$ cat config.mk
export PLATFORM = asap7
export DESIGN_NAME = hazard_scoreboard
export DESIGN_NICKNAME = d
export VERILOG_FILES = /design/src/rtl/hazard_scoreboard_pkg.sv /design/src/rtl/hazard_scoreboard_sb_out_ctr.sv /design/src/rtl/hazard_scoreboard.sv
export SDC_FILE = /design/constraint.sdc
export NUM_CORES = 1
export LEC_CHECK = 0
export ABC_CLOCK_PERIOD_IN_PS = 510
export BUFFER_PORTS_ARGS = -buffer_cell BUFx2_ASAP7_75t_R
export CAP_MARGIN = 20
export CELL_PAD_IN_SITES_DETAIL_PLACEMENT = 1
export CELL_PAD_IN_SITES_GLOBAL_PLACEMENT = 1
export CORE_MARGIN = 2.5
export CORE_UTILIZATION = 45
export CORNER = TC
export CTS_BUF_LIST = BUFx2_ASAP7_75t_R BUFx4_ASAP7_75t_R BUFx8_ASAP7_75t_R
export DETAILED_ROUTE_END_ITERATION = 6
export PLACE_DENSITY = 0.89
export SLEW_MARGIN = 20
export SYNTH_ARGS = -nofsm -noshare
export SYNTH_HDL_FRONTEND = slang
export SYNTH_SLANG_ARGS = --single-unit
$ cat constraint.sdc
# times in ps, capacitances in fF
create_clock -name clk -period 510 [get_ports clk]
set_input_delay 51 -clock clk [delete_from_list [all_inputs] [get_ports clk]]
set_output_delay 51 -clock clk [all_outputs]
set_load 1 [all_outputs]
$ cat src/rtl/hazard_scoreboard_pkg.sv
// ---------------------------------------------------------------------------
// hazard_scoreboard_pkg
// Shared constants and helpers for the hazard scoreboard slice.
//   REG_W        register index width
//   NREG         architectural register count
//   X0_IDX       hard-wired zero register index
//   MAX_OUT_DEF  default limit of outstanding long-latency writes
//   CNT_W        width of the outstanding-write counter
//   reg_mask()   one-hot register mask, empty for x0
// ---------------------------------------------------------------------------
package hazard_scoreboard_pkg;

    localparam int REG_W       = 5;
    localparam int NREG        = 32;
    localparam int MAX_OUT_DEF = 4;
    localparam int CNT_W       = 4;

    localparam logic [REG_W-1:0] X0_IDX = '0;

    // One-hot mask for a register; x0 yields an empty mask so that any
    // set or clear aimed at x0 drops out naturally.
    function automatic logic [NREG-1:0] reg_mask(input logic [REG_W-1:0] r);
        logic [NREG-1:0] m;
        m = '0;
        if (r != X0_IDX) begin
            m[r] = 1'b1;
        end
        return m;
    endfunction

endpackage

$ cat src/rtl/hazard_scoreboard_sb_out_ctr.sv
// ---------------------------------------------------------------------------
// sb_out_ctr
// Saturating up/down counter of outstanding long-latency writes.
//   clk, rstn : clock, asynchronous active-low reset
//   inc       : one new outstanding write
//   dec       : one outstanding write retired
//   cnt       : current count (0..MAX_OUT)
//   full      : cnt == MAX_OUT
//   empty     : cnt == 0
// inc and dec together leave the count unchanged. An inc while full or a
// dec while empty is ignored so the count never leaves 0..MAX_OUT.
// ---------------------------------------------------------------------------
module sb_out_ctr
    import hazard_scoreboard_pkg::*;
#(
    parameter int MAX_OUT = MAX_OUT_DEF
) (
    input  logic             clk,
    input  logic             rstn,
    input  logic             inc,
    input  logic             dec,
    output logic [CNT_W-1:0] cnt,
    output logic             full,
    output logic             empty
);

    localparam logic [CNT_W-1:0] CNT_MAX = CNT_W'(MAX_OUT);

    logic [CNT_W-1:0] cnt_q;

    assign full  = (cnt_q == CNT_MAX);
    assign empty = (cnt_q == '0);
    assign cnt   = cnt_q;

    always_ff @(posedge clk or negedge rstn) begin
        if (!rstn) begin
            cnt_q <= '0;
        end else begin
            case ({inc, dec})
                2'b10:   if (!full)  cnt_q <= cnt_q + 1'b1;
                2'b01:   if (!empty) cnt_q <= cnt_q - 1'b1;
                default: cnt_q <= cnt_q;
            endcase
        end
    end

endmodule

$ cat src/rtl/hazard_scoreboard.sv
// ---------------------------------------------------------------------------
// hazard_scoreboard
// Register scoreboard for long-latency producers (loads, divides).
// Tracks one pending bit per register and stalls decode on RAW/WAW
// hazards against outstanding long writes, or when the outstanding
// limit MAX_OUT is reached.
//
// Ports:
//   clk, rstn               clock, asynchronous active-low reset
//   id_valid                decode holds an instruction
//   id_rs1/_used            source 1 index / is read
//   id_rs2/_used            source 2 index / is read
//   id_rd, id_we, id_long   destination, writes rd, long-latency producer
//   flush                   kill the decode instruction this cycle
//   wb_valid, wb_rd         long-latency write-back
//   stall_id                hold IF/ID, bubble into EX (combinational)
//   issue_fire              instruction accepted this cycle
//   pending[31:0]           outstanding-write bits (bit 0 always 0)
//   out_cnt[3:0]            outstanding long writes
//   sb_err                  sticky: write-back to a non-pending register
//
// Build option: SCOREBOARD_WB_BYPASS_EN -- a register being cleared by
// wb_valid in the current cycle is not treated as pending by the hazard
// compare, so a dependent instruction issues in the write-back cycle.
// ---------------------------------------------------------------------------
module hazard_scoreboard
    import hazard_scoreboard_pkg::*;
#(
    parameter int MAX_OUT = MAX_OUT_DEF
) (
    input  logic             clk,
    input  logic             rstn,
    input  logic             id_valid,
    input  logic [REG_W-1:0] id_rs1,
    input  logic             id_rs1_used,
    input  logic [REG_W-1:0] id_rs2,
    input  logic             id_rs2_used,
    input  logic [REG_W-1:0] id_rd,
    input  logic             id_we,
    input  logic             id_long,
    input  logic             flush,
    input  logic             wb_valid,
    input  logic [REG_W-1:0] wb_rd,
    output logic             stall_id,
    output logic             issue_fire,
    output logic [NREG-1:0]  pending,
    output logic [CNT_W-1:0] out_cnt,
    output logic             sb_err
);

    logic [NREG-1:0]  pending_q;
    logic [NREG-1:0]  pending_nxt;
    logic [NREG-1:0]  pending_eff;
    logic [NREG-1:0]  clr_mask;
    logic [NREG-1:0]  set_mask;
    logic             wb_hit;
    logic             wb_spur;
    logic             set_fire;
    logic             haz_rs1;
    logic             haz_rs2;
    logic             haz_waw;
    logic             haz_full;
    logic             cnt_full;
    logic             cnt_empty;
    logic             cnt_dec;
    logic             err_q;
    logic [CNT_W-1:0] cnt;

    // Write-back classification; x0 write-backs are ignored entirely.
    assign wb_hit  = wb_valid & (wb_rd != X0_IDX) &  pending_q[wb_rd];
    assign wb_spur = wb_valid & (wb_rd != X0_IDX) & ~pending_q[wb_rd];

    assign clr_mask = wb_hit ? reg_mask(wb_rd) : '0;

    // View of pending used by the hazard compare.
`ifdef SCOREBOARD_WB_BYPASS_EN
    assign pending_eff = pending_q & ~clr_mask;
`else
    assign pending_eff = pending_q;
`endif

    assign haz_rs1  = id_rs1_used & (id_rs1 != X0_IDX) & pending_eff[id_rs1];
    assign haz_rs2  = id_rs2_used & (id_rs2 != X0_IDX) & pending_eff[id_rs2];
    assign haz_waw  = id_we       & (id_rd  != X0_IDX) & pending_eff[id_rd];
    // Limit check uses the registered count only; a slot freed this
    // cycle becomes usable next cycle.
    assign haz_full = id_long & id_we & (id_rd != X0_IDX) & cnt_full;

    assign stall_id   = id_valid & (haz_rs1 | haz_rs2 | haz_waw | haz_full);
    assign issue_fire = id_valid & ~stall_id & ~flush;

    // Only accepted long producers create outstanding writes.
    assign set_fire = issue_fire & id_we & id_long & (id_rd != X0_IDX);
    assign set_mask = set_fire ? reg_mask(id_rd) : '0;

    // Clear before set: a same-register set and clear leaves the bit set.
    always_comb begin
        pending_nxt    = (pending_q & ~clr_mask) | set_mask;
        pending_nxt[0] = 1'b0;
    end

    always_ff @(posedge clk or negedge rstn) begin
        if (!rstn) begin
            pending_q <= '0;
        end else begin
            pending_q <= pending_nxt;
        end
    end

    always_ff @(posedge clk or negedge rstn) begin
        if (!rstn) begin
            err_q <= 1'b0;
        end else if (wb_spur) begin
            err_q <= 1'b1;
        end
    end

    // A hit always implies a non-zero count; the empty guard keeps the
    // counter from underflowing should the two ever disagree.
    assign cnt_dec = wb_hit & ~cnt_empty;

    sb_out_ctr #(
        .MAX_OUT (MAX_OUT)
    ) u_out_ctr (
        .clk   (clk),
        .rstn  (rstn),
        .inc   (set_fire),
        .dec   (cnt_dec),
        .cnt   (cnt),
        .full  (cnt_full),
        .empty (cnt_empty)
    );

    assign pending = pending_q;
    assign out_cnt = cnt;
    assign sb_err  = err_q;

endmodule

== After elaboration in Yosys (flattened, before gate mapping) ==
Cells that the tools add are included.
Word-level totals
  register bits: 36
  bits of input ports: 29
  output and inout port bits: 39
  logic and storage cells: 73
Operators by class
  $add $sub $neg: 2
  $lt $le $gt $ge: 6
  equal/unequal tests: 5
  multiplexer cells: 19
  bitwise operators: 29
  reductions and logical operators: 9
Operators with widths (count)
  $mux 32: 4
  $and 32x32->32: 1
  $not 32->32: 1
  $or 32x32->32: 1
  $lt 5x6->1 const B: 4
  $bmux 1 s5: 4
  $reduce_bool 5->1: 4
  $and 1x1->1: 19
  $demux 1 s5: 2
  $ge 5x1->1 const B: 2
  $mux 4: 2
  $pmux 4 s2: 1
  $mux 1: 6
  $add 4x1->4 const B: 1
  $eq 4x3->1 const B: 1
  $logic_not 4->1: 1
  $ne 2x2->1 const B: 2
  $not 1->1: 4
  $sub 4x1->4 const B: 1
  $or 1x1->1: 3
  $reduce_and 3->1: 1
  $eq 2x1->1 const B: 1
  $eq 2x2->1 const B: 1
  $logic_and 1x1->1: 2
  $reduce_bool 2->1: 1

== Logic depth before layout (Yosys ltp) ==
  word-level depth: 16
  depth in mapped cells: 15
  mapped depth without buffers: 12

== Modules after synthesis ==
Synthesis repeated with hierarchy kept, for this count alone.
Unflattened totals
  cells, all modules: 510
  area, all modules: 62.767 um^2
Modules (own cells, without submodules)
  hazard_scoreboard: times used 1, cells an instance 476, area each 57.883 um^2, seq. area each 12.131 um^2
  sb_out_ctr: times used 1, cells an instance 34, area each 4.884 um^2, seq. area each 1.516 um^2

== Least setup slack after synthesis ==
OpenSTA, ideal clock, no wires.
  kind: input -> register
  start point: in wb_rd[1]
  end point: reg u_out_ctr.cnt_q[2] (netlist: u_out_ctr.cnt[2])
  library setup time: 8.6 ps
  arrival: 458.4 ps
  required time: 501.4 ps
  setup slack: 43.0 ps
  cell stages on the path: 15
  path buffers: 3
  cell sequence: BUFx4f -> BUFx4f -> NAND2x1 -> OA211x2 -> OA21x2 -> OR4x1 -> OA211x2 -> BUFx3 -> AND2x2 -> AND2x2 -> FAx1 -> OA211x2 -> OA31x2 -> AO21x1 -> XNOR2x2
Between the ends
  word-level cells in the longest chain between the ends: 7
  elaborated cells on any way between the ends: 13
RTL lines
  from (decl): RTL line hazard_scoreboard.sv:43  | input logic [REG_W-1:0] wb_rd,
  $bmux 1 s5 or $reduce_bool 5->1 (tied branches): RTL line hazard_scoreboard.sv:70  | assign wb_hit = wb_valid & (wb_rd != X0_IDX) & pending_q[wb_rd];
  $mux 1 (not written as such) or $and 1x1->1 (tied branches): RTL line hazard_scoreboard.sv:70
  $and 1x1->1 (*): RTL line hazard_scoreboard.sv:70
  $and 1x1->1 (*): RTL line hazard_scoreboard.sv:120  | assign cnt_dec = wb_hit & ~cnt_empty;
  $eq 2x1->1 or $eq 2x2->1 (tied branches): RTL line hazard_scoreboard_sb_out_ctr.sv:39  | case ({inc, dec})
  $ne 2x2->1 (no source line) or $reduce_bool 2->1 (tied branches)
  $reduce_and 3->1 (no source line)
  to (signal assigned): RTL line hazard_scoreboard_sb_out_ctr.sv:40  | 2'b10: if (!full) cnt_q <= cnt_q + 1'b1;
  to (signal assigned): RTL line hazard_scoreboard_sb_out_ctr.sv:41  | 2'b01: if (!empty) cnt_q <= cnt_q - 1'b1;
  to (signal assigned): RTL line hazard_scoreboard_sb_out_ctr.sv:42  | default: cnt_q <= cnt_q;
  to (decl): RTL line hazard_scoreboard_sb_out_ctr.sv:29  | logic [CNT_W-1:0] cnt_q;
Mark *: on every way between the ends. The rest lies on a longest branch, timed or not. The select of a mux whose other input is x is not followed.
A chain may end at the register's enable or synchronous reset.

== Worst setup path in the final report ==
  start point: reg pending_q[12] (netlist: pending[12])
  end point: reg u_out_ctr.cnt_q[1] (netlist: u_out_ctr.cnt[1])
Between the ends
  word-level cells in the longest chain between the ends: 16
  elaborated cells on any way between the ends: 30
RTL lines
  from (decl): RTL line hazard_scoreboard.sv:51  | logic [NREG-1:0] pending_q;
  from (signal assigned): RTL line hazard_scoreboard.sv:106  | pending_q <= pending_nxt;
  $bmux 1 s5 (on tied branches): RTL line hazard_scoreboard.sv:82, hazard_scoreboard.sv:83
  $mux 1 (on tied branches): RTL line hazard_scoreboard.sv:82, hazard_scoreboard.sv:83
  $and 1x1->1 (on tied branches): RTL line hazard_scoreboard.sv:82, hazard_scoreboard.sv:83
  $or 1x1->1 (3 in a row): RTL line hazard_scoreboard.sv:89  | assign stall_id = id_valid & (haz_rs1 | haz_rs2 | haz_waw | haz_full);
  $and 1x1->1: RTL line hazard_scoreboard.sv:89
  $not 1->1: RTL line hazard_scoreboard.sv:90  | assign issue_fire = id_valid & ~stall_id & ~flush;
  $and 1x1->1 (2 in a row): RTL line hazard_scoreboard.sv:90
  $and 1x1->1 (3 in a row): RTL line hazard_scoreboard.sv:93  | assign set_fire = issue_fire & id_we & id_long & (id_rd != X0_IDX);
  $eq 2x1->1 or $eq 2x2->1 (tied branches): RTL line hazard_scoreboard_sb_out_ctr.sv:39
  $ne 2x2->1 (no source line) or $reduce_bool 2->1 (tied branches)
  $reduce_and 3->1 (no source line)
Parallel ways exist; a longest one is shown, timed or not. The select of a mux whose other input is x is not followed.

==> out/results.txt <==
IO Pins: 68
Clock Power Share: 14.0%
Crit path cell chain: INVx1, OA211x2, AO21x1, AO222x2, OR5x1, OR3x1, AND2x2, FAx1, INVx1, AOI21x1, OA21x2, AOI211x1
Pwr per Cell Area: 4970 nW/um^2
N_diodes: 0
Crit path capture type: register
Initial Util: 47.0%
Placer Congestion: 0.637
Max Clock Skew: 5.65 ps
Worst Path Class, Setup: reg -> reg
Sink Count: 36
Unrepaired setup endpoints after global routing: false
Largest delay contributor family on the critical path: compound AO/OA/AOI/OAI gates
Max-cap violation count: 0
Run status: complete, no violations
First-pass GRT wire length: 2450 um
Via-to-Cell Ratio: 7.80
Avg Synthesized Cell Area: 0.116 um^2
P_sw: 0.126 mW
Area leader, netlist: DFFASRHQNx1
Share of the synthesized area in the top cell type: 26.7%
DRT iter0 DRCs: 237
Root Driver: BUFx2
Final setup viols: 0
Clock Latency Late Sink: 54 ps
Max Fclk: 2.14 GHz
Internal power: 0.165 mW
CP Buf/Inv Count: 2
Most common cell after layout, fill and taps aside: BUFx2
Cts bufs inserted: 5
Hpwl dp: 1350 um
Min-delay worst type: in -> async
Setup TNS: 0 ps
Worst-case clock buffer depth: 2
Standard-cell rows: 38
Gr busiest metal: M3
Synth cell types: 34
Post-route cell area: 58.4 um^2
DRC Markers: 0
Final net count: 559
Global Route M3 Usage: 17.0%
Critical Path Source Type: register
Port bufs: 66
Clock transition at the registers of the reported paths: 34 ps
First-pass DRT Iterations: 4
M4 usage: 2.44%
Largest net degree at the start of global routing: 37
Top post-synthesis cells by area: DFFASRHQNx1 (27%), NAND2x1 (11%), OA211x2 (10%), AO21x1 (7.7%), INVx1 (5.1%)
Wire length per cell: 2.72 um
Worst-Margin Slew: 167 ps
H-tree levels: 2
Largest stage delay on the critical path: 80 ps
Core ar.: 109 um^2
Most frequent cells in the layout: BUFx2 (72), NAND2x1 (63), INVx1 (59)
Share of cells above drive strength 1: 33.8%
Routed Antenna Nets: 0
Crit-path most repeated cell: INVx1
Final hold vios: 0
Grt M2 use: 16.7%
Filler cell count: 859
DR vias: 4,717
CP required: 546 ps
Synth Register Bits: 36
Syn Inst Count: 440
Vias in the first global route: 4,394
Peak VDD IR: 1.36 mV
Final setup margin: 42.2 ps
Chip height: 15.6 um
Place WS: 12.7 ps
Switching Share: 43.3%
Worst Path Arrival: 503 ps
Static Leak: 42.4 nW
Setup repair bufs after CTS: 0
Hold_buf cts: 0
Max stage delay cell, worst path: DFFASRHQNx1
Logic pwr share: 50.9%
Worst Path Max Fanout: 4
Final Cycle Share: 91.7%
Final WL: 1650 um
Post-CTS sizing: 0
Main synth FF type: DFFASRHQNx1
CTS tree: done
Register area share after synthesis: 26.7%
Yosys Warn Count: 1
Sequential power share: 35.1%
Total track usage: 7.82%
Die width: 15.6 um
Fraction of registers with async set or reset after synthesis: 100%
Slew headroom: 47.8%
Dpl cell area: 57.9 um^2
Mapped Area: 51.0 um^2
Die area: 245 um^2
Area Growth Syn to Fin: 14.5%
Total congestion overflow: 0
Tmin final: 468 ps
Final Max Slew Viols: 0
[layer usage]
| layer | part of all wire, % | wire length [um] |
|---|---|---|
| M2 | 33 | 544 |
| M3 | 51 | 842 |
| M4 | 13 | 214 |
| M5 | 2.6 | 43 |
| M6 | 0 | 0 |
| M7 | 0 | 0 |
[Yosys cell counts (2+ instances only)]
library cell and n:
BUFx2 16, DFFASRHQNx1 36, AO21x1 45, OA21x2 19, BUFx3 6, OAI21x1 15, AOI21x1 2, OR5x1 2
AOI211x1 2, AND3x1 29, OR2x2 4, AOI221x1 5, AND4x1 3, NAND2x1 63, INVx1 59, OR4x1 7
AND2x2 22, BUFx4f 2, XNOR2x2 3, AO32x1 16, OA221x2 2, NOR2x1 8, BUFx6f 3, OR3x1 17
OA211x2 45
[path summary, 6_finish.rpt]
check                                 startpoint                           end  slack [ps]  depth (start not counted)
min in group clk                        wb_valid            sb_err$_DFFE_PN0P_          33                          4
max in group asynchronous                   rstn         pending[14]$_DFF_PN0_         451                          1
hold / removal                              rstn  u_out_ctr.cnt[0]$_DFFE_PN0P_          23                          1
setup / recovery           pending[12]$_DFF_PN0_  u_out_ctr.cnt[1]$_DFFE_PN0P_          42                         12
hold reg to reg               sb_err$_DFFE_PN0P_            sb_err$_DFFE_PN0P_          54                          1
setup reg to reg           pending[12]$_DFF_PN0_  u_out_ctr.cnt[1]$_DFFE_PN0P_          42                         12
[kinds of logic (layout without fill, tap and decap cells)]
| logic type | Yosys count | after routing | synth area share [%] |
|---|---|---|---|
| xor gates and xnor gates | 3 | 3 | 0.943 |
| other | 2 | 37 | 0.171 |
| buffers and inverters | 87 | 141 | 10.2 |
| DFF | 36 | 36 | 26.7 |
| AOI/OAI and AO/OA | 155 | 155 | 34.3 |
| and+or+nand+nor | 156 | 156 | 27.3 |
| adders and majority gates | 1 | 1 | 0.400 |
[flip-flops by register name (all words and copies together) (netlist names)]
| register | flops |
|---|---|
| pending | 31 |
| sb_err | 1 |
| u_out_ctr.cnt | 4 |
[cell type report]
cell class | count | area (um^2) | share of cell area [%]
clock buffer | 6 | 0.437 | 0.749
clock inverter | 1 | 0.0583 | 0.0998
inverter | 59 | 2.58 | 4.42
multi-input combinational | 315 | 32.1 | 54.9
sequential | 36 | 13.6 | 23.4
tap | 76 | 2.22 | 3.79
tie | 37 | 1.62 | 2.77
timing repair buffer | 75 | 5.77 | 9.88
[metrics by stage]
step	total power [mW]	utilization (%)	hold slack, ps	cells
global route	0.300	53.8	23.1	605
CTS	0.289	53.8	25.1	605
global placement	0.247	53.3	56.0	598
finish	0.290	53.8	22.9	605
floorplan	0.211	-	29.8	475
detailed placement	0.251	53.3	56.3	598
[power by group through the flow]
stage | clock, mW | combinational (mW) | sequential (mW)
after floorplan | 0 | 0.113 | 0.0982
after global placement | 0 | 0.144 | 0.103
after global routing | 0.0425 | 0.155 | 0.102
after CTS | 0.0401 | 0.148 | 0.101
after detailed placement | 0 | 0.147 | 0.104
final | 0.0405 | 0.148 | 0.102
No activity file was read; power rests on OpenSTA's default activity.
